File: config.mk
export PLATFORM = asap7
export DESIGN_NAME = deser_fifo_flat
export DESIGN_NICKNAME = d
export VERILOG_FILES = /design/src/rtl/deser_fifo_pkg.sv /design/src/rtl/deser_fifo_if.sv /design/src/rtl/fifo_ring.sv /design/src/rtl/deser_fifo.sv /design/src/flat_wrapper.sv
export SDC_FILE = /design/constraint.sdc
export NUM_CORES = 1
export LEC_CHECK = 0
export ABC_CLOCK_PERIOD_IN_PS = 410
export BUFFER_PORTS_ARGS = -buffer_cell BUFx2_ASAP7_75t_R
export CAP_MARGIN = 5
export CORE_MARGIN = 1
export CORE_UTILIZATION = 25
export CORNER = TC
export CTS_CLUSTER_SIZE = 8
export DETAILED_ROUTE_END_ITERATION = 16
export SYNTH_ARGS = -nofsm -noshare
export SYNTH_HDL_FRONTEND = slang
export SYNTH_SLANG_ARGS = --single-unit
File: constraint.sdc
# times in ps, capacitances in fF
create_clock -name clock1M -period 410 [get_ports clock1M]
set_input_delay 20.5 -clock clock1M [delete_from_list [all_inputs] [get_ports clock1M]]
set_output_delay 20.5 -clock clock1M [all_outputs]
set_load 2 [all_outputs]
File: src/rtl/deser_fifo_pkg.sv
// Shared types and defaults for the serial-in / serial-out word queue.
package deser_fifo_pkg;

    localparam int DEF_WIDTH = 8;
    localparam int DEF_DEPTH = 8;

    typedef enum logic {
        IDLE  = 1'b0,
        SHIFT = 1'b1
    } ser_state_t;

    function automatic int cnt_width(input int depth);
        return $clog2(depth + 1);
    endfunction

endpackage

File: src/rtl/deser_fifo_if.sv
// Serial bit-in, serial word-out bus of deser_fifo; the producer/consumer side is master.
interface deser_fifo_if
    import deser_fifo_pkg::*;
#(
    parameter int DEPTH = DEF_DEPTH
) ();

    localparam int CW = cnt_width(DEPTH);

    logic          data_in;
    logic          write_in;
    logic          dequeue_in;
    logic          data_out;
    logic          valid_out;
    logic          status_out;
    logic          empty_out;
    logic [CW-1:0] count_out;
    logic          overflow_out;

    modport master (
        output data_in, write_in, dequeue_in,
        input  data_out, valid_out, status_out, empty_out, count_out, overflow_out
    );

    modport slave (
        input  data_in, write_in, dequeue_in,
        output data_out, valid_out, status_out, empty_out, count_out, overflow_out
    );

endinterface

File: src/rtl/fifo_ring.sv
// Circular word queue with registered count/full/empty; rdata shows the head word combinationally.
// A push on full is accepted only when a pop happens in the same cycle.
module fifo_ring #(
    parameter int WIDTH = 8,
    parameter int DEPTH = 8
) (
    input  logic                       clk,
    input  logic                       rst_n,
    input  logic                       push,
    input  logic                       pop,
    input  logic [WIDTH-1:0]           wdata,
    output logic [WIDTH-1:0]           rdata,
    output logic [$clog2(DEPTH+1)-1:0] count,
    output logic                       full,
    output logic                       empty
);

    localparam int AW = $clog2(DEPTH);
    localparam int CW = $clog2(DEPTH + 1);
    localparam logic [CW-1:0] DEPTH_C = CW'(DEPTH);

    logic [WIDTH-1:0] r_mem [DEPTH];
    logic [AW-1:0]    r_wptr;
    logic [AW-1:0]    r_rptr;
    logic [CW-1:0]    r_count;
    logic             r_full;
    logic             r_empty;

    logic             w_do_pop;
    logic             w_do_push;
    logic [CW-1:0]    w_count_nxt;

    assign w_do_pop  = pop & ~r_empty;
    assign w_do_push = push & (~r_full | w_do_pop);

    always_comb begin
        w_count_nxt = r_count;
        case ({w_do_push, w_do_pop})
            2'b10:   w_count_nxt = r_count + CW'(1);
            2'b01:   w_count_nxt = r_count - CW'(1);
            default: w_count_nxt = r_count;
        endcase
    end

    // DEPTH is a power of two, so pointers wrap by plain overflow.
    always_ff @(posedge clk or negedge rst_n) begin
        if (!rst_n) begin
            r_wptr  <= '0;
            r_rptr  <= '0;
            r_count <= '0;
            r_full  <= 1'b0;
            r_empty <= 1'b1;
        end else begin
            if (w_do_push) r_wptr <= r_wptr + AW'(1);
            if (w_do_pop)  r_rptr <= r_rptr + AW'(1);
            r_count <= w_count_nxt;
            r_full  <= (w_count_nxt == DEPTH_C);
            r_empty <= (w_count_nxt == '0);
        end
    end

    always_ff @(posedge clk) begin
        if (w_do_push) r_mem[r_wptr] <= wdata;
    end

    assign rdata = r_mem[r_rptr];
    assign count = r_count;
    assign full  = r_full;
    assign empty = r_empty;

endmodule

File: src/rtl/deser_fifo.sv
// Deserialises strobed bits into words, queues them, and replays a word serially per dequeue edge.
// Strobes take one cycle to detect; a word is queued one cycle after its last bit; full queue drops and flags overflow.
module deser_fifo
    import deser_fifo_pkg::*;
#(
    parameter int WIDTH     = DEF_WIDTH,
    parameter int DEPTH     = DEF_DEPTH,
    parameter bit MSB_FIRST = 1'b1
) (
    input  logic  clock1M,
    input  logic  reset,
    deser_fifo_if.slave bus
);

    localparam int CW = cnt_width(DEPTH);
    localparam int BW = $clog2(WIDTH);
    localparam logic [BW-1:0] LAST_BIT = BW'(WIDTH - 1);

    logic             r_din_s;
    logic             r_wr_s;
    logic             r_wr_d;
    logic             r_deq_s;
    logic             r_deq_d;
    logic             w_wr_edge;
    logic             w_deq_edge;

    logic [WIDTH-1:0] r_asm;
    logic [BW-1:0]    r_bit_cnt;
    logic             r_push;
    logic [WIDTH-1:0] w_asm_nxt;

    logic [WIDTH-1:0] w_rdata;
    logic [CW-1:0]    w_count;
    logic             w_full;
    logic             w_empty;
    logic             r_overflow;

    ser_state_t       r_state;
    ser_state_t       w_state_nxt;
    logic [WIDTH-1:0] r_osr;
    logic [BW-1:0]    r_obit_cnt;
    logic             w_pop;
    logic             w_valid;
    logic             w_dout;

    always_ff @(posedge clock1M or negedge reset) begin
        if (!reset) begin
            r_din_s <= 1'b0;
            r_wr_s  <= 1'b0;
            r_wr_d  <= 1'b0;
            r_deq_s <= 1'b0;
            r_deq_d <= 1'b0;
        end else begin
            r_din_s <= bus.data_in;
            r_wr_s  <= bus.write_in;
            r_wr_d  <= r_wr_s;
            r_deq_s <= bus.dequeue_in;
            r_deq_d <= r_deq_s;
        end
    end

    assign w_wr_edge  = r_wr_s & ~r_wr_d;
    assign w_deq_edge = r_deq_s & ~r_deq_d;

    assign w_asm_nxt = MSB_FIRST ? {r_asm[WIDTH-2:0], r_din_s}
                                 : {r_din_s, r_asm[WIDTH-1:1]};

    // Strobe edges are at least two cycles apart, so r_asm is stable in the push cycle.
    always_ff @(posedge clock1M or negedge reset) begin
        if (!reset) begin
            r_asm     <= '0;
            r_bit_cnt <= '0;
            r_push    <= 1'b0;
        end else begin
            r_push <= 1'b0;
            if (w_wr_edge) begin
                r_asm <= w_asm_nxt;
                if (r_bit_cnt == LAST_BIT) begin
                    r_bit_cnt <= '0;
                    r_push    <= 1'b1;
                end else begin
                    r_bit_cnt <= r_bit_cnt + BW'(1);
                end
            end
        end
    end

    fifo_ring #(
        .WIDTH (WIDTH),
        .DEPTH (DEPTH)
    ) u_ring (
        .clk   (clock1M),
        .rst_n (reset),
        .push  (r_push),
        .pop   (w_pop),
        .wdata (r_asm),
        .rdata (w_rdata),
        .count (w_count),
        .full  (w_full),
        .empty (w_empty)
    );

    always_ff @(posedge clock1M or negedge reset) begin
        if (!reset) begin
            r_overflow <= 1'b0;
        end else if (r_push && w_full && !w_pop) begin
            r_overflow <= 1'b1;
        end
    end

    always_ff @(posedge clock1M or negedge reset) begin
        if (!reset) r_state <= IDLE;
        else        r_state <= w_state_nxt;
    end

    always_comb begin
        w_state_nxt = r_state;
        case (r_state)
            IDLE:  if (w_deq_edge && !w_empty)   w_state_nxt = SHIFT;
            SHIFT: if (r_obit_cnt == LAST_BIT)   w_state_nxt = IDLE;
            default:                             w_state_nxt = IDLE;
        endcase
    end

    always_comb begin
        w_pop   = 1'b0;
        w_valid = 1'b0;
        w_dout  = 1'b0;
        case (r_state)
            IDLE: w_pop = w_deq_edge & ~w_empty;
            SHIFT: begin
                w_valid = 1'b1;
                w_dout  = MSB_FIRST ? r_osr[WIDTH-1] : r_osr[0];
            end
            default: ;
        endcase
    end

    always_ff @(posedge clock1M or negedge reset) begin
        if (!reset) begin
            r_osr      <= '0;
            r_obit_cnt <= '0;
        end else if (w_pop) begin
            r_osr      <= w_rdata;
            r_obit_cnt <= '0;
        end else if (r_state == SHIFT) begin
            r_osr      <= MSB_FIRST ? (r_osr << 1) : (r_osr >> 1);
            r_obit_cnt <= (r_obit_cnt == LAST_BIT) ? '0 : r_obit_cnt + BW'(1);
        end
    end

    assign bus.data_out     = w_dout;
    assign bus.valid_out    = w_valid;
    assign bus.status_out   = w_full;
    assign bus.empty_out    = w_empty;
    assign bus.count_out    = w_count;
    assign bus.overflow_out = r_overflow;

endmodule

File: src/flat_wrapper.sv
// flat-port wrapper written by rule: the top's interface ports become plain ports
module deser_fifo_flat import deser_fifo_pkg::*;
#(
    parameter int WIDTH     = DEF_WIDTH,
    parameter int DEPTH     = DEF_DEPTH,
    parameter bit MSB_FIRST = 1'b1
)
  (clock1M, reset, bus_data_in, bus_write_in, bus_dequeue_in, bus_data_out, bus_valid_out, bus_status_out, bus_empty_out, bus_count_out, bus_overflow_out);
  deser_fifo_if #(.DEPTH(DEPTH)) bus_i ();
  input  logic clock1M;
  input  logic reset;
  input wire logic [$bits(bus_i.data_in)-1:0] bus_data_in;
  input wire logic [$bits(bus_i.write_in)-1:0] bus_write_in;
  input wire logic [$bits(bus_i.dequeue_in)-1:0] bus_dequeue_in;
  output wire logic [$bits(bus_i.data_out)-1:0] bus_data_out;
  output wire logic [$bits(bus_i.valid_out)-1:0] bus_valid_out;
  output wire logic [$bits(bus_i.status_out)-1:0] bus_status_out;
  output wire logic [$bits(bus_i.empty_out)-1:0] bus_empty_out;
  output wire logic [$bits(bus_i.count_out)-1:0] bus_count_out;
  output wire logic [$bits(bus_i.overflow_out)-1:0] bus_overflow_out;
  assign bus_i.data_in = bus_data_in;
  assign bus_i.write_in = bus_write_in;
  assign bus_i.dequeue_in = bus_dequeue_in;
  assign bus_data_out = bus_i.data_out;
  assign bus_valid_out = bus_i.valid_out;
  assign bus_status_out = bus_i.status_out;
  assign bus_empty_out = bus_i.empty_out;
  assign bus_count_out = bus_i.count_out;
  assign bus_overflow_out = bus_i.overflow_out;
  deser_fifo #(.WIDTH(WIDTH), .DEPTH(DEPTH), .MSB_FIRST(MSB_FIRST)) u_core (.clock1M(clock1M), .reset(reset), .bus(bus_i));
endmodule
File: asap7_excerpts/config.mk
# Some lines of asap7/config.mk
# A value set with ?= is a default, which the design's own settings replace.
export DONT_USE_CELLS          = *x1p*_ASAP7* *xp*_ASAP7*
export DONT_USE_CELLS          += SDF* ICG*
export MIN_ROUTING_LAYER       ?= M2
export MIN_CLK_ROUTING_LAYER   ?= M4
export MAX_ROUTING_LAYER       ?= M7
File: asap7_excerpts/tech.lef
# Some lines of asap7/lef/asap7_tech_1x_201209.lef
LAYER M2
  TYPE ROUTING ;
  DIRECTION HORIZONTAL ;
  WIDTH 0.018 ;
  PITCH 0.045 0.036 ;
END M2
LAYER M3
  TYPE ROUTING ;
  DIRECTION VERTICAL ;
  PITCH 0.036 ;
  WIDTH 0.018 ;
END M3
LAYER M4
  TYPE ROUTING ;
  DIRECTION HORIZONTAL ;
  PITCH 0.048 ;
  WIDTH 0.024 ;
END M4
LAYER M5
  TYPE ROUTING ;
  DIRECTION VERTICAL ;
  PITCH 0.048 ;
  WIDTH 0.024 ;
END M5
LAYER M6
  TYPE ROUTING ;
  DIRECTION HORIZONTAL ;
  PITCH 0.064 ;
  WIDTH 0.032 ;
END M6
LAYER M7
  TYPE ROUTING ;
  DIRECTION VERTICAL ;
  PITCH 0.064 ;
  WIDTH 0.032 ;
  TYPE ROUTING ;
  DIRECTION VERTICAL ;
END M7
# Some lines of asap7/lef/asap7sc7p5t_28_R_1x_220121a.lef
SITE asap7sc7p5t
  CLASS CORE ;
  SIZE 0.054 BY 0.270 ;
END asap7sc7p5t
File: asap7_excerpts/setRC.tcl
# Some lines of asap7/setRC.tcl
# Resistance in kohm and capacitance in fF, per um of wire. Final timing uses extracted values instead.
set_layer_rc -layer M2 -resistance 4.62311E-02 -capacitance 1.84542E-01
set_layer_rc -layer M3 -resistance 3.63251E-02 -capacitance 1.53955E-01
set_layer_rc -layer M4 -resistance 2.03083E-02 -capacitance 1.89434E-01
set_layer_rc -layer M5 -resistance 1.93005E-02 -capacitance 1.71593E-01
set_layer_rc -layer M6 -resistance 1.18619E-02 -capacitance 1.76146E-01
set_layer_rc -layer M7 -resistance 1.25311E-02 -capacitance 1.47030E-01
set_wire_rc -signal -resistance 3.23151E-02 -capacitance 1.73323E-01
set_wire_rc -clock -resistance 5.13971E-02 -capacitance 1.44549E-01
File: asap7_excerpts/cells.lib
/* An excerpt, not the whole library; the values are those that the flow read. It holds, for a
   selection of cell families, the type with the most total area after synthesis of run 1. It also
   covers part of the worst setup path after synthesis of run 1. Some of that path's arcs have their
   delay table, with only the index points near the path's slews and loads. Further tables are
   examples, with their first few index points only. All files have the units and conditions of the
   first. Everything else is left out. */
/* asap7/lib/NLDM/asap7sc7p5t_AO_RVT_TT_nldm_211120.lib.gz */
library (asap7sc7p5t_AO_RVT_TT_nldm_211120) {
  delay_model : table_lookup;
  capacitive_load_unit (1,ff);
  leakage_power_unit : "1pW";
  time_unit : "1ps";
  voltage_unit : "1V";
  input_threshold_pct_fall : 50;
  input_threshold_pct_rise : 50;
  nom_temperature : 25;
  nom_voltage : 0.7;
  output_threshold_pct_fall : 50;
  output_threshold_pct_rise : 50;
  slew_lower_threshold_pct_fall : 10;
  slew_lower_threshold_pct_rise : 10;
  slew_upper_threshold_pct_fall : 90;
  slew_upper_threshold_pct_rise : 90;
  operating_conditions (PVT_0P7V_25C) {
    process : 1;
    temperature : 25;
    voltage : 0.7;
  }
  cell (AOI21x1_ASAP7_75t_R) {
    area : 0.11664;
    leakage_power () {
      value : 126.959;
    }
    pin (Y) {
      direction : output;
      function : "(!A1 * !B) + (!A2 * !B)";
    }
    pin (A1) {
      direction : input;
      capacitance : 1.11252;
    }
    pin (A2) {
      direction : input;
      capacitance : 0.963289;
    }
    pin (B) {
      direction : input;
      capacitance : 1.13437;
    }
  }
}
/* asap7/lib/NLDM/asap7sc7p5t_SEQ_RVT_TT_nldm_220123.lib */
library (asap7sc7p5t_SEQ_RVT_TT_nldm_220123) {
  lu_table_template (delay_template_7x7) {
    variable_1 : input_net_transition;
    variable_2 : total_output_net_capacitance;
  }
  power_lut_template (passive_power_template_7x1) {
    variable_1 : input_transition_time;
  }
  cell (DFFASRHQNx1_ASAP7_75t_R) {
    area : 0.37908;
    pin (QN) {
      direction : output;
      function : "IQN";
      timing () {
        related_pin : "CLK";
        timing_sense : non_unate;
        timing_type : rising_edge;
        cell_fall (delay_template_7x7) {
          index_1 ("5, 10, 20");
          index_2 ("2.88, 5.76, 11.52");
          values ( \
            "67.2161, 80.6453, 102.26", \
            "68.9454, 82.3745, 103.994", \
            "72.3062, 85.7377, 107.359" \
          );
        }
      }
    }
    pin (CLK) {
      direction : input;
      capacitance : 0.462899;
    }
    pin (D) {
      direction : input;
      capacitance : 0.561679;
    }
    pin (RESETN) {
      direction : input;
      capacitance : 0.73979;
    }
    pin (SETN) {
      direction : input;
      capacitance : 1.07945;
    }
    ff (IQN,IQNN) {
      clear : "!SETN";
      clocked_on : "CLK";
      next_state : "!D";
      preset : "!RESETN";
    }
  }
  cell (DFFHQNx1_ASAP7_75t_R) {
    area : 0.2916;
    leakage_power () {
      value : 229.737;
    }
    pin (QN) {
      direction : output;
      function : "IQN";
    }
    pin (CLK) {
      direction : input;
      capacitance : 0.474736;
      internal_power () {
        when : "(!D * !QN)";
        fall_power (passive_power_template_7x1) {
          index_1 ("5, 10");
          values ( \
            "0.573837, 0.570405" \
          );
        }
      }
    }
    pin (D) {
      direction : input;
      capacitance : 0.558822;
    }
    ff (IQN,IQNN) {
      clocked_on : "CLK";
      next_state : "!D";
    }
  }
}
/* asap7/lib/NLDM/asap7sc7p5t_SIMPLE_RVT_TT_nldm_211120.lib.gz */
library (asap7sc7p5t_SIMPLE_RVT_TT_nldm_211120) {
  lu_table_template (delay_template_7x7_x1) {
    variable_1 : input_net_transition;
    variable_2 : total_output_net_capacitance;
  }
  power_lut_template (power_template_7x7_x1) {
    variable_1 : input_transition_time;
    variable_2 : total_output_net_capacitance;
  }
  cell (AND2x2_ASAP7_75t_R) {
    area : 0.08748;
    leakage_power () {
      value : 149.786;
    }
    pin (Y) {
      direction : output;
      function : "(A * B)";
      internal_power () {
        related_pin : "B";
        rise_power (power_template_7x7_x1) {
          index_1 ("5, 10, 20");
          index_2 ("1.44, 2.88");
          values ( \
            "0.175097, 0.183024", \
            "0.171715, 0.179555", \
            "0.165623, 0.170173" \
          );
        }
      }
    }
    pin (A) {
      direction : input;
      capacitance : 0.483326;
    }
    pin (B) {
      direction : input;
      capacitance : 0.526322;
    }
  }
  cell (AND3x2_ASAP7_75t_R) {
    area : 0.10206;
    pin (Y) {
      direction : output;
      function : "(A * B * C)";
      timing () {
        related_pin : "A";
        timing_sense : positive_unate;
        timing_type : combinational;
        cell_rise (delay_template_7x7_x1) {
          index_1 ("5, 10, 20");
          index_2 ("1.44, 2.88");
          values ( \
            "26.8962, 31.1326", \
            "28.2226, 32.5626", \
            "31.0709, 35.2807" \
          );
        }
      }
    }
    pin (A) {
      direction : input;
      capacitance : 0.590458;
    }
    pin (B) {
      direction : input;
      capacitance : 0.550805;
    }
    pin (C) {
      direction : input;
      capacitance : 0.584114;
    }
  }
  cell (NAND2x1_ASAP7_75t_R) {
    area : 0.08748;
    leakage_power () {
      value : 91.2355;
    }
    pin (Y) {
      direction : output;
      function : "(!A) + (!B)";
    }
    pin (A) {
      direction : input;
      capacitance : 0.990183;
    }
    pin (B) {
      direction : input;
      capacitance : 0.990331;
    }
  }
  cell (NAND2x2_ASAP7_75t_R) {
    area : 0.1458;
    pin (Y) {
      direction : output;
      function : "(!A) + (!B)";
      timing () {
        related_pin : "A";
        timing_sense : negative_unate;
        timing_type : combinational;
        cell_rise (delay_template_7x7_x1) {
          index_1 ("40, 80");
          index_2 ("1.44, 2.88, 5.76");
          values ( \
            "21.1904, 25.2834, 32.0861", \
            "28.903, 34.6813, 43.8463" \
          );
        }
      }
    }
    pin (A) {
      direction : input;
      capacitance : 1.92205;
    }
    pin (B) {
      direction : input;
      capacitance : 2.03952;
    }
  }
  cell (OR5x1_ASAP7_75t_R) {
    area : 0.11664;
    pin (Y) {
      direction : output;
      function : "(A) + (B) + (C) + (D) + (E)";
      timing () {
        related_pin : "A";
        timing_sense : positive_unate;
        timing_type : combinational;
        cell_fall (delay_template_7x7_x1) {
          index_1 ("10, 20, 40");
          index_2 ("0.72, 1.44");
          values ( \
            "37.5952, 42.1319", \
            "39.6662, 44.2094", \
            "45.0645, 49.4377" \
          );
        }
      }
    }
    pin (A) {
      direction : input;
      capacitance : 0.516661;
    }
    pin (B) {
      direction : input;
      capacitance : 0.469667;
    }
    pin (C) {
      direction : input;
      capacitance : 0.468006;
    }
    pin (D) {
      direction : input;
      capacitance : 0.468636;
    }
    pin (E) {
      direction : input;
      capacitance : 0.505944;
    }
  }
}
* Yosys cells after proc, flatten, opt, wreduce, memory -nomap -nowiden
Memories as Yosys holds them, arrays and structs flattened.
Cells that the tools add are included.
** Cells by class
- $add $sub $neg :: 6
- Equal/unequal tests :: 5
- Mux-type cells :: 17
- Bitwise gates (word level) :: 11
- Reduce and logical (&&, ||, !) cells :: 7
** Operators by type and width (count)
- 8-bit 2-to-1 mux :: 2
- 3-bit by 1-bit adder with 3-bit output (second input constant) :: 4
- 3-bit 2-to-1 mux :: 4
- 1-bit 2-to-1 mux :: 9
- 4-bit one-hot mux with 2 select lines :: 1
- 3-bit == test (second input constant) :: 2
- 1-bit AND :: 5
- 1-bit NOT :: 5
- 4-bit by 1-bit adder with 4-bit output (second input constant) :: 1
- 4-bit == test (second input constant) :: 1
- 4-bit logical NOT :: 1
- 4-bit by 1-bit subtractor with 4-bit output (second input constant) :: 1
- 1-bit logical AND :: 3
- 2-bit by 1-bit == test with 1-bit output (second input constant) :: 1
- 2-bit == test (second input constant) :: 1
- 1-bit logical NOT :: 2
- 1-bit one-hot mux with 2 select lines :: 1
- 2-bit nonzero test :: 1
- 1-bit bitwise OR :: 1
** Word-level totals
- Bits in registers :: 42
- Bits in writable memories :: 64
- Input bits :: 5
- Output and inout bits :: 9
- Word-level logic and storage cells :: 64
- Memories kept :: 1
** Memories
- u_core.u_ring.r_mem :: words 8, bits a word 8, rd ports 1, clocked after memory_dff 0, wr ports 1, RTL line fifo_ring.sv:22 : logic [WIDTH-1:0] r_mem [DEPTH];

* Logic depth before layout (Yosys ltp)
Gate-level depths: netlist of run 1.
- Depth after elaboration :: 10
- Depth in mapped cells :: 9
- Depth with buffers taken out :: 9

* Cells and area by module
From an unflattened synthesis of run 1, not the netlist that was laid out.
** Second synthesis, totals
- Cell total of the unflattened synthesis :: 526
- Area total of the unflattened synthesis :: 74.285 µm²
** By module, submodules not included
- fifo_ring :: instances 1, cells an instance 414, area each 55.652 µm², seq. area each 23.211 µm²
- deser_fifo :: instances 1, cells an instance 112, area each 18.633 µm², seq. area each 11.372 µm²

* Least setup slack after synthesis of run 1
No wires, ideal clock.
- Path kind :: register to register
- Start point :: reg u_core.r_state
- End point :: reg u_core.u_ring.r_full, in the netlist u_core.u_ring.full
- Arrival time :: 279.7 ps
- Path slack :: 110.6 ps
- Stages on the path, launching flop included :: 10
- Path buffers :: 0
- Clock period less this slack :: 299.4 ps
- Cell sequence :: DFFASRHQNx1 NAND2x2 OR4x1 INVx2 FAx1 INVx1 OR5x1 OA21x2 XNOR2x2 AND3x2
** On the way
- Longest elaborated chain between the ends :: 7
** Ends and longest elaborated chain
- start, declared :: RTL line deser_fifo.sv:38 : ser_state_t r_state;
- start signal, assigned :: RTL line deser_fifo.sv:113 : else r_state <= w_state_nxt;
- 1-bit 2-to-1 mux * :: RTL line deser_fifo.sv:129 : case (r_state)
- 1-bit AND * :: RTL line fifo_ring.sv:33 : assign w_do_pop = pop & ~r_empty;
- 1-bit bitwise OR :: RTL line fifo_ring.sv:34 : assign w_do_push = push & (~r_full | w_do_pop);
- 1-bit AND :: RTL line fifo_ring.sv:34
- 2-bit by 1-bit == test with 1-bit output / 2-bit == test (equally long branches) :: RTL line fifo_ring.sv:38 : case ({w_do_push, w_do_pop})
- 4-bit one-hot mux with 2 select lines * :: RTL line fifo_ring.sv:38
- 4-bit == test * :: RTL line fifo_ring.sv:57 : r_full <= (w_count_nxt == DEPTH_C);
- end signal, assigned :: RTL line fifo_ring.sv:57
- end, declared :: RTL line fifo_ring.sv:26 : logic r_full;
Mark *: on every way between the ends. The rest lies on a longest branch, timed or not.
A chain may end at the register's enable or synchronous reset.

* Final worst setup path of run 1
- Start point :: reg u_core.r_push
- End point :: reg u_core.u_ring.r_empty, in the netlist u_core.u_ring.empty
** On the way
- Longest elaborated chain between the ends :: 4
** Ends and longest elaborated chain
- start, declared :: RTL line deser_fifo.sv:29 : logic r_push;
- start signal, assigned :: RTL line deser_fifo.sv:73 : r_push <= 1'b0;
- start signal, assigned :: RTL line deser_fifo.sv:75 : r_push <= 1'b0;
- start signal, assigned :: RTL line deser_fifo.sv:80 : r_push <= 1'b1;
- 1-bit AND * :: RTL line fifo_ring.sv:34
- 2-bit by 1-bit == test with 1-bit output / 2-bit == test (equally long branches) :: RTL line fifo_ring.sv:38
- 4-bit one-hot mux with 2 select lines * :: RTL line fifo_ring.sv:38
- 4-bit logical NOT * :: RTL line fifo_ring.sv:58 : r_empty <= (w_count_nxt == '0);
- end signal, assigned :: RTL line fifo_ring.sv:58
- end, declared :: RTL line fifo_ring.sv:27 : logic r_empty;
Marked as above.

* Use of the excerpt's cells after synthesis of run 1
** Instances and area
- DFFHQNx1 :: count 64, total area 18.662 µm²
- DFFASRHQNx1 :: count 42, total area 15.921 µm²
- AND2x2 :: count 64, total area 5.599 µm²
- AOI21x1 :: count 48, total area 5.599 µm²
- NAND2x1 :: count 48, total area 4.199 µm²
- NAND2x2 :: count 1, total area 0.146 µm²
- OR5x1 :: count 1, total area 0.117 µm²
- AND3x2 :: count 1, total area 0.102 µm²
- types not in the excerpt (27) :: count 259, total area 23.707 µm²
- total :: count 528, total area 74.052 µm²

* Slew, load and delay along the worst setup path after synthesis of run 1
No wires, ideal clock.
** Launch
- Path kind :: register to register
- Launch clock arrival :: 0.0 ps
** Arcs
- DFFASRHQNx1 :: pins CLK->QN, transitions rise->fall, slew at the input 0.0 ps, fanout 4, output load 3.60 fF, cell delay 68.8 ps, arrival at the output 68.8 ps
- NAND2x2 :: pins A->Y, transitions fall->rise, slew at the input 42.7 ps, fanout 3, output load 1.62 fF, cell delay 22.2 ps, arrival at the output 91.1 ps
- OR4x1 :: pins D->Y, transitions rise->rise, slew at the input 22.2 ps, fanout 2, output load 1.72 fF, cell delay 24.6 ps, arrival at the output 115.7 ps
- INVx2 :: pins A->Y, transitions rise->fall, slew at the input 18.8 ps, fanout 3, output load 3.03 fF, cell delay 12.9 ps, arrival at the output 128.5 ps
- FAx1 :: pins CI->CON, transitions fall->rise, slew at the input 14.2 ps, fanout 2, output load 1.16 fF, cell delay 24.9 ps, arrival at the output 153.5 ps
- INVx1 :: pins A->Y, transitions rise->fall, slew at the input 44.2 ps, fanout 1, output load 0.52 fF, cell delay 12.3 ps, arrival at the output 165.8 ps
- OR5x1 :: pins A->Y, transitions fall->fall, slew at the input 13.5 ps, fanout 1, output load 0.57 fF, cell delay 37.4 ps, arrival at the output 203.2 ps
- OA21x2 :: pins B->Y, transitions fall->fall, slew at the input 15.1 ps, fanout 1, output load 0.84 fF, cell delay 19.3 ps, arrival at the output 222.5 ps
- XNOR2x2 :: pins B->Y, transitions fall->rise, slew at the input 9.3 ps, fanout 3, output load 1.80 fF, cell delay 30.4 ps, arrival at the output 252.8 ps
- AND3x2 :: pins A->Y, transitions rise->rise, slew at the input 14.4 ps, fanout 1, output load 0.56 fF, cell delay 26.9 ps, arrival at the output 279.7 ps
** End of the path
- Arrival time :: 279.7 ps
- Required time :: 390.3 ps
- Path slack :: 110.6 ps

==> qor.yml, run 1 <==
synth_area_leaders: "DFFHQNx1 25%, DFFASRHQNx1 22%, AND2x2 7.6%"
setup.worst_path.end_class: "flop"
worst_pin_slew_ps: 192.3
worstPathArrival_ps: 367
die_area_sq_um: 369.0
synthArstFlopShare_pct: 39.62
die_height_microns: 19.21
avgViaCountPerCell: 6.322
avgRoutedWirePerCell_microns: 1.871
cts_tree: "built"
cap_viol_max_count: 0
syn-mean-instance-area_sq_um: 0.1403
grt.busiest_layer: "M2"
violations: "hold timing"
synth_commonest_cells: "64 x AND2x2, 64 x DFFHQNx1, 52 x INVx1"
setup_viol: 0
finalHoldViolations: 1
cts.sinks: 106
synth_area_leader_cell: "DFFHQNx1"
crit_path_frequent_cell: "INVx2"
final_nets: 573
final.setup_skew_ps: 5.386
yosysWarnings: 1
path_cells: "INVx2 > OR4x1 > INVx2 > FAx1 > INVx1 > OR5x1 > OA21x2 > XNOR2x2 > AND3x1"
num_vias: 4413
io_pins: 14
rows: 63
cpPeakStageDelay_ps: 70
yosysSeqAreaShare_pct: 46.70
dr.pass1.iters: 3
worstSetupStartpointType: "flop"
reg2reg_depth: 9
cpLargestDelayFamily: "simple AND/OR/NAND/NOR gates"
cts_max_path_buffers: 2
tns_ps: 0
syn_area_sq_um: 74.05
fill_cells: 1298
place.gp.congestion: 0.5494
period_share_pct: 77.15
cp_max_fo: 8
rr_startpoint: "u_core.r_push"
synth_seq_cells: 106
cpMaxStageDelayCell: "DFFASRHQNx1"
clk_latency_ps: 68
grt_use_m4_pct: 0.7794
required_ps: 460
slew_violations: 0
dpl.hpwl_microns: 902.2
path_depth: 9
period_minus_slack_ps: 316.3
areaGrowthSynthToFinish_pct: 7.442
whs_ps: -0.9532
min_path_type: "in -> async"
core_sq_um: 292.1
clk_pin_slew_ps: 31
rsz0062_at_grt: "no"
synth_ff_type: "DFFHQNx1"
cp_num_buf_inv: 3
critical_path_class: "reg -> reg"
m3_usage_pct: 8.547
slew_headroom_pct: 39.91
power.density_mw_per_mm2: 13230
cts-buffers-inserted: 9
grt_pass1_wl_mm: 2.044
synth_cells: 528
grt_pass1_vias: 3893
drc_errors: 0
r2r_slack_ps: 94
clock.fmax_mhz: 3161
peakVddDrop_mv: 4.370
die_w_microns: 19.21
antenna_left: 0
synth_cell_types: 35
cts_setup_buffers: 0
grt_max_degree: 53
cts_max_level: 3
power_leakage_nw: 64.39
cts-root-buf: "BUFx4"
insertedDiodeCount: 0
crit_start: "u_core.r_push"
grt-ovfl-total: 0
start_util_pct: 25.35
status: "finished with violations"
yosysTopAreaCellShare_pct: 25.20
layout-drive-gt1-share_pct: 31.47
routed_wl_mm: 1.306
grtUsagem2_pct: 11.06
numPortBuffers: 13
drt_iter0_drc: 161
grt_usage_pct: 4.423
## per-stage QoR
step	worst slack [ps]	cell area, sq um	total power, W	instances	util [%]
after floorplan	110.6	75.85	0.0008560	569	-
after global placement	99.94	76.78	0.0009029	669	26.29
after detailed placement	96.00	76.78	0.0009036	669	26.29
after CTS	95.25	79.56	0.001059	698	27.24
after global routing	80.14	79.56	0.001094	698	27.24
final	93.69	79.56	0.001053	698	27.24
## final cells by class
| type | instances | area (sq um) | area share (%) |
|---|---|---|---|
| inverter | 56 | 2.522 | 3.170 |
| sequential | 106 | 34.58 | 43.47 |
| clock inverter | 6 | 0.8019 | 1.008 |
| clock buffer | 10 | 1.035 | 1.301 |
| multi-input combinational | 323 | 32.95 | 41.41 |
| timing repair buffer | 29 | 2.158 | 2.712 |
| tie | 42 | 1.837 | 2.309 |
| tap | 126 | 3.674 | 4.618 |
## what timing repair did
action                                  CTS  global route
resized for setup                         0             0
endpoints found under the hold margin    44             0
hold buffers                             13             0
endpoints found under the setup margin    0             0
## kinds of logic after synthesis
kind of cell / count (synthesis) / synth area share [%]
AOI/OAI and AO/OA: 145 / 22.09
and+or+nand+nor: 168 / 20.16
xor gates and xnor gates: 9 / 1.969
buffers and inverters: 98 / 8.742
other: 1 / 0.05907
adders and majority gates: 1 / 0.2756
DFF: 106 / 46.70
## sequential cells by signal, indices dropped and copies added, names as in the netlist, 3 cells and up
name and flops:
u_core.u_ring.r_mem 64, u_core.r_asm 8, u_core.r_osr 8, u_core.u_ring.count 4, u_core.r_bit_cnt 3, u_core.r_obit_cnt 3, u_core.u_ring.r_rptr 3, u_core.u_ring.r_wptr 3
## worst register-to-register path, stage by stage (launching register included)
cell,delay (ps)
DFFASRHQNx1,70
INVx2,25
OR4x1,29
INVx2,15
FAx1,30
INVx1,13
OR5x1,38
OA21x2,20
XNOR2x2,32
AND3x1,27
## worst paths after layout
check	endpoint
worst max-delay path	u_core.u_ring.empty
worst min-delay path	u_core.r_bit_cnt[0]
worst max register to register	u_core.u_ring.empty
worst min register to register	u_core.u_ring.r_mem[6][3]
max in group asynchronous	u_core.u_ring.empty
min in group clock1M	u_core.r_wr_s
## cells in the final DEF, fill, tap and decap left out, drive strengths merged, types with 6 or more instances in the layout
cell and n:
TIEHI 42, OA211 26, BUF 39, DFFHQN 64, XNOR2 7, AND2 64
AOI22 7, AO221 7, OR3 16, OR4 6, AOI21 48, NAND2 49
OA21 28, AO21 22, INV 61, AND3 24, DFFASRHQN 42, NOR2 7
## where the power goes
part	total, W	internal [W]	switching, W
clock network	0.000163	0.0000533	0.000110
registers	0.000503	0.000423	0.0000802
logic	0.000387	0.000186	0.000201
## per-layer routing
metal  wire, microns  vias to the layer above
M1                 -                     1776
M2               595                     2472
M3               635                      135
M4                51                       30
M5                24                        0
M6                 0                        0
M7                 0                        -
Power figures use the tool's default switching activity.
==> run 2, diff against run 1 <==
--- a/config.mk
+++ b/config.mk
@@ -5,7 +5,7 @@
 export SDC_FILE = /design/constraint.sdc
 export NUM_CORES = 1
 export LEC_CHECK = 0
-export ABC_CLOCK_PERIOD_IN_PS = 410
+export ABC_CLOCK_PERIOD_IN_PS = 270
 export BUFFER_PORTS_ARGS = -buffer_cell BUFx2_ASAP7_75t_R
 export CAP_MARGIN = 5
 export CORE_MARGIN = 1
==> constraint.sdc (replaced) <==
# times in ps, capacitances in fF
create_clock -name clock1M -period 270 [get_ports clock1M]
set_input_delay 13.5 -clock clock1M [delete_from_list [all_inputs] [get_ports clock1M]]
set_output_delay 13.5 -clock clock1M [all_outputs]
set_load 2 [all_outputs]
==> run 2 against run 1 <==
  * The run ends with setup timing unresolved
  * Worst setup slack worse by 120 ps
  * Combinational power is 73% higher
  * Cell area is 5.0% higher
  * Via count is 7.0% higher
  * Clock power is 80% higher
  * Critical path depth stayed put
  * Worst hold slack better by 5.5 ps
  * Count of clock-buffer cells in the layout is 1 higher
  * Wire length is 7.2% higher
==> qor.yml, run 2 (same netlist as run 1, synthesis figures left out) <==
worstSetupStartpointType: "flop"  # unchanged
worst_pin_slew_ps: 126.2  # was 192.3 ps
min_path_type: "in -> async"  # unchanged
fin_util_pct: 28.61  # was 27.24%
tns_ps: -336.8  # was 0 ps
required_ps: 325  # was 460 ps
netSwitchingPower_w: 0.0006112  # was 0.0003911 W
cts-root-buf: "BUFx4"  # unchanged
die_area_sq_um: 369.0  # unchanged
clk_latency_ps: 68  # about the same
setup_viol: 37  # was 0
r2r-end: "u_core.u_ring.full"  # was u_core.u_ring.empty
cts_max_path_buffers: 2  # unchanged
die_height_microns: 19.21  # unchanged
largest_reg_flops: 64  # unchanged
layout-drive-gt1-share_pct: 36.07  # was 31.47%
layout_common_cells: "64 x AND2x2, 64 x DFFHQNx1, 50 x INVx1"  # was 64 x AND2x2, 64 x DFFHQNx1, 52 x INVx1
power.density_mw_per_mm2: 20440  # was 13230 mW/mm^2
final.setup_skew_ps: 5.553  # was 5.386 ps
grt_pass1_vias: 4167  # was 3893
grt_usage_pct: 4.575  # was 4.423%
p_seq_share_pct: 43.5  # was 47.8%
violations: "setup timing"  # was hold timing
cts_tree: "built"  # unchanged
drt_iter0_drc: 95  # was 161
path_cells: "NAND2x2 > OR4x1 > INVx2 > FAx1 > INVx1 > OR5x1 > OA21x2 > XNOR2x2 > AND3x2"  # was INVx2 > OR4x1 > INVx2 > FAx1 > INVx1 > OR5x1 > OA21x2 > XNOR2x2 > AND3x1
routed_wl_mm: 1.400  # was 1.306 mm
final_cells: 736  # was 698
drc_errors: 0  # unchanged
clkPwrFrac_pct: 17.2  # was 15.5%
worstPathArrival_ps: 353  # was 367 ps
io_pins: 14  # unchanged
critical_path_class: "reg -> reg"  # unchanged
status: "finished with violations"  # unchanged
dpl.hpwl_microns: 947.8  # was 902.2 microns
crit_start: "u_core.u_ring.empty"  # was u_core.r_push
rows: 63  # unchanged
reg2reg_depth: 9  # unchanged
grt_max_degree: 34  # was 53
slew_headroom_pct: 60.56  # was 39.91%
numPortBuffers: 13  # unchanged
finalHoldViolations: 0  # was 1
die_w_microns: 19.21  # unchanged
antenna_left: 0  # unchanged
insertedDiodeCount: 0  # unchanged
cts.sinks: 106  # unchanged
grt-ovfl-total: 0  # unchanged
top_register: "u_core.u_ring.r_mem"  # unchanged
power_frac_comb_pct: 39.3  # was 36.8%
period_minus_slack_ps: 298.8  # was 316.3 ps
rr_startpoint: "u_core.u_ring.empty"  # was u_core.r_push
r2r_slack_ps: -29  # was 94 ps
cp_num_buf_inv: 2  # was 3
cpLargestDelayFamily: "simple AND/OR/NAND/NOR gates"  # unchanged
power_leakage_nw: 71.96  # was 64.39 nW
placed_cells_incl_taps: 697  # was 669
path_depth: 9  # unchanged
cap_viol_max_count: 0  # unchanged
start_util_pct: 25.35  # unchanged
cpMaxStageDelayCell: "DFFASRHQNx1"  # unchanged
slew_violations: 0  # unchanged
intPower_w: 0.001097  # was 0.0006614 W
cts-buffers-inserted: 9  # unchanged
pre_cts_ws_ps: -26.21  # was 96.00 ps
setup.worst_path.end_class: "flop"  # unchanged
cpPeakStageDelay_ps: 74  # was 70 ps
top_regs: "u_core.u_ring.r_mem: 64 flops, u_core.r_asm: 8 flops, u_core.r_osr: 8 flops"  # unchanged
grt_pass1_wl_mm: 2.140  # was 2.044 mm
clock.fmax_mhz: 3347  # was 3161 MHz
period_share_pct: 110.7  # was 77.15%
avgRoutedWirePerCell_microns: 1.902  # was 1.871 microns
place.gp.congestion: 0.5149  # was 0.5494
cp_max_fo: 3  # was 8
final_nets: 611  # was 573
switching_share_pct: 35.78  # was 37.16%
peakVddDrop_mv: 7.402  # was 4.370 mV
clk_pin_slew_ps: 33  # was 31 ps
num_vias: 4720  # was 4413
rsz0062_at_grt: "yes"  # was no
avgViaCountPerCell: 6.413  # was 6.322
areaGrowthSynthToFinish_pct: 12.86  # was 7.442%
postLayoutSetupSlackWorst_ps: -28.78  # was 93.69 ps
cts_max_level: 3  # unchanged
dr.pass1.iters: 3  # unchanged
core_sq_um: 292.1  # unchanged
## run 2: worst register-to-register path, stage delays in order, from the launching register on
cell	delay, ps
DFFASRHQNx1	74
NAND2x2	22
OR4x1	24
INVx2	12
FAx1	26
INVx1	13
OR5x1	38
OA21x2	19
XNOR2x2	31
AND3x2	28
## run 2: routing by layer
| layer | track usage (%) | vias up | wire (microns) |
|---|---|---|---|
| M1 | - | 1857 | - |
| M2 | 11.31 | 2654 | 626 |
| M3 | 8.975 | 183 | 680 |
| M4 | 0.8969 | 26 | 70 |
| M5 | 1.105 | 0 | 22 |
| M6 | 0 | 0 | 0 |
| M7 | 0 | - | 0 |
## run 2: how the worst max path moves through the flow
stage	end	slack [ps]
after floorplan	u_core.u_ring.full	-25
final	u_core.u_ring.full	-29
after detailed placement	u_core.u_ring.full	-26
after CTS	u_core.u_ring.full	-28
after global placement	u_core.u_ring.full	-24
after global routing	u_core.u_ring.full	-36
## run 2: metrics by stage
step / instance area [sq um] / hold slack (ps) / power [W]
after global routing: 83.57 / 2.876 / 0.001769
after floorplan: 75.85 / -13.17 / 0.001299
final: 83.57 / 4.591 / 0.001708
after global placement: 79.58 / 18.95 / 0.001420
after detailed placement: 79.58 / 19.11 / 0.001422
after CTS: 83.15 / 4.392 / 0.001708
## run 2: layout make-up
cell class	count	area [sq um]
Fill cell	1273	208.5
Sequential cell	106	34.58
Multi-Input combinational cell	325	33.18
Timing Repair Buffer	65	5.672
Tap cell	126	3.674
Inverter	56	2.552
Tie cell	42	1.837
Clock buffer	11	1.560
Clock inverter	5	0.5103
## run 2: what timing repair did
action | in CTS | in global routing
setup endpoints to repair | 42 | 67
endpoints found under the hold margin | 31 | 0
pin swaps | 5 | 2
gates cloned | 0 | 2
setup buffers | 3 | 2
gates resized for setup | 1 | 1
hold buffers | 16 | 0
## run 2: power by group through the flow
stage	registers (W)	logic (W)	clock network (W)
2_1_floorplan	0.000734	0.000565	0
3_3_place_gp	0.000762	0.000658	0
3_5_place_dp	0.000763	0.000659	0
4_1_cts	0.000743	0.000668	0.000297
5_1_grt	0.000752	0.000708	0.000310
6_report	0.000743	0.000671	0.000294
==> run 3, diff against run 2 <==
--- a/config.mk
+++ b/config.mk
@@ -5,7 +5,7 @@
 export SDC_FILE = /design/constraint.sdc
 export NUM_CORES = 1
 export LEC_CHECK = 0
-export ABC_CLOCK_PERIOD_IN_PS = 270
+export ABC_CLOCK_PERIOD_IN_PS = 280
 export BUFFER_PORTS_ARGS = -buffer_cell BUFx2_ASAP7_75t_R
 export CAP_MARGIN = 5
 export CORE_MARGIN = 1
==> constraint.sdc (replaced) <==
# times in ps, capacitances in fF
create_clock -name clock1M -period 280 [get_ports clock1M]
set_input_delay 14 -clock clock1M [delete_from_list [all_inputs] [get_ports clock1M]]
set_output_delay 14 -clock clock1M [all_outputs]
set_load 2 [all_outputs]
==> run 3 against run 2 <==
  * The run still ends with setup timing unresolved
  * Non-clock buffer count fell by 5
  * Critical endpoint unchanged
  * Largest power group unchanged
  * Highest routed layer unchanged
  * Die area is the same
  * Fmax shrank 0.11%
  * Count of clock-buffer cells in the layout up 1
  * Register-to-register slack improved by 9.7 ps
  * Sequential power is 3.5% lower
==> qor.yml, run 3 (same netlist as run 1, synthesis figures left out) <==
cap_viol_max_count: 0  # unchanged
largest_reg_flops: 64  # unchanged
final.setup_skew_ps: 5.965  # was 5.553 ps
dpl.hpwl_microns: 932.7  # was 947.8 microns
fill_cells: 1285  # was 1273
avgViaCountPerCell: 6.322  # was 6.413
grt-ovfl-total: 0  # unchanged
grt_pass1_vias: 4007  # was 4167
avgRoutedWirePerCell_microns: 1.847  # was 1.902 microns
postLayoutSetupSlackWorst_ps: -19.12  # was -28.78 ps
insertedDiodeCount: 0  # unchanged
worstSetupStartpointType: "flop"  # unchanged
routed_wl_mm: 1.348  # was 1.400 mm
die_area_sq_um: 369.0  # unchanged
setup_viol: 35  # was 37
min_path_type: "in -> async"  # unchanged
drc_errors: 0  # unchanged
dr.pass1.iters: 2  # was 3
final_nets: 605  # was 611
areaGrowthSynthToFinish_pct: 12.19  # was 12.86%
cts_tree: "built"  # unchanged
finalHoldViolations: 0  # unchanged
drt_iter0_drc: 106  # was 95
worst_pin_slew_ps: 126.1  # was 126.2 ps
top_register: "u_core.u_ring.r_mem"  # unchanged
clk_pin_slew_ps: 32  # was 33 ps
cts-buffers-inserted: 9  # unchanged
place.gp.congestion: 0.5050  # was 0.5149
layout_common_cells: "64 x AND2x2, 64 x DFFHQNx1, 50 x INVx1"  # unchanged
total_power_w: 0.001624  # was 0.001708 W
peakVddDrop_mv: 6.730  # was 7.402 mV
cts_max_level: 3  # unchanged
rsz0062_at_grt: "yes"  # unchanged
power.density_mw_per_mm2: 19550  # was 20440 mW/mm^2
core_sq_um: 292.1  # unchanged
cts-root-buf: "BUFx4"  # unchanged
num_vias: 4615  # was 4720
die_height_microns: 19.21  # unchanged
pre_cts_ws_ps: -16.36  # was -26.21 ps
rows: 63  # unchanged
status: "finished with violations"  # unchanged
die_w_microns: 19.21  # unchanged
cp_max_fo: 3  # unchanged
top_regs: "u_core.u_ring.r_mem: 64 flops, u_core.r_asm: 8 flops, u_core.r_osr: 8 flops"  # unchanged
power_leakage_nw: 70.56  # was 71.96 nW
period_minus_slack_ps: 299.1  # was 298.8 ps
r2r_slack_ps: -19  # was -29 ps
critical_path_class: "reg -> reg"  # unchanged
layout-drive-gt1-share_pct: 35.43  # was 36.07%
clock.fmax_mhz: 3343  # was 3347 MHz
cts.sinks: 106  # unchanged
grt_pass1_wl_mm: 2.075  # was 2.140 mm
violations: "setup timing"  # unchanged
io_pins: 14  # unchanged
required_ps: 334  # was 325 ps
numPortBuffers: 13  # unchanged
start_util_pct: 25.35  # unchanged
grt_usage_pct: 4.450  # was 4.575%
cts_max_path_buffers: 2  # unchanged
worstPathArrival_ps: 353  # about the same
whs_ps: 2.131  # was 4.591 ps
slew_headroom_pct: 60.59  # was 60.56%
setup.worst_path.end_class: "flop"  # unchanged
tns_ps: -140.1  # was -336.8 ps
grt_max_degree: 33  # was 34
clk_latency_ps: 68  # about the same
slew_violations: 0  # unchanged
antenna_left: 0  # unchanged
period_share_pct: 106.8  # was 110.7%
run 3: cell count changes in the layout (fill, tap and decap cells not counted), sizes merged:
| cell | change |
|---|---|
| BUF | -4 |
| CKINVDC | +1 |
| INV | -2 |
| OA211 | -1 |
run 3: per-stage QoR:
stage	util [%]	instance area (sq um)	instances
after detailed placement	26.97	78.79	690
after floorplan	-	75.85	569
final	28.44	83.08	730
after CTS	28.14	82.19	723
after global placement	26.97	78.79	690
after global routing	28.44	83.08	730
run 3: report_power, final:
part / internal [W] / leakage [nW] / switching (W)
clock network: 0.000108 / 2.35 / 0.000155
logic: 0.000322 / 47.0 / 0.000322
registers: 0.000619 / 21.2 / 0.0000982
run 3: timing repair:
item                       CTS  global route
hold endpoints to repair    30             0
hold buffers                16             0
setup buffers                1             5
gates cloned                 0             2
setup endpoints to repair    6            60
gates resized for setup      1             6
pin swaps                    2             3
run 3: final timing paths:
kind,start,end,cells past startpoint
hold / removal,reset,u_core.u_ring.r_wptr[2],5
min in group clock1M,bus_data_in,u_core.r_din_s,5
hold reg to reg,u_core.u_ring.r_mem[4][3],u_core.u_ring.r_mem[4][3],1
setup / recovery,u_core.r_state,u_core.u_ring.full,9
setup reg to reg,u_core.r_state,u_core.u_ring.full,9
max in group asynchronous,reset,u_core.u_ring.empty,5
run 3: routing by layer:
metal / global-route usage, % / up-vias / routed length [microns]
M1: - / 1843 / -
M2: 11.34 / 2607 / 623
M3: 8.449 / 140 / 642
M4: 0.8008 / 25 / 57
M5: 1.150 / 0 / 25
M6: 0 / 0 / 0
M7: 0 / - / 0
run 3: area by class of cell:
cell class,instances,area [sq um],area share (%)
Tie cell,42,1.837,2.211
Timing Repair Buffer,60,5.293,6.371
Clock buffer,12,1.502,1.808
Clock inverter,4,0.5686,0.6845
Inverter,56,2.552,3.071
Multi-Input combinational cell,324,33.07,39.80
Sequential cell,106,34.58,41.63
Tap cell,126,3.674,4.423
run 3: critical path, stage by stage, from the launching register on:
cell         delay (ps)
DFFASRHQNx1          74
NAND2x2              22
OR4x1                23
INVx2                12
FAx1                 26
INVx1                13
OR5x1                38
OA21x2               19
XNOR2x2              31
AND3x2               28
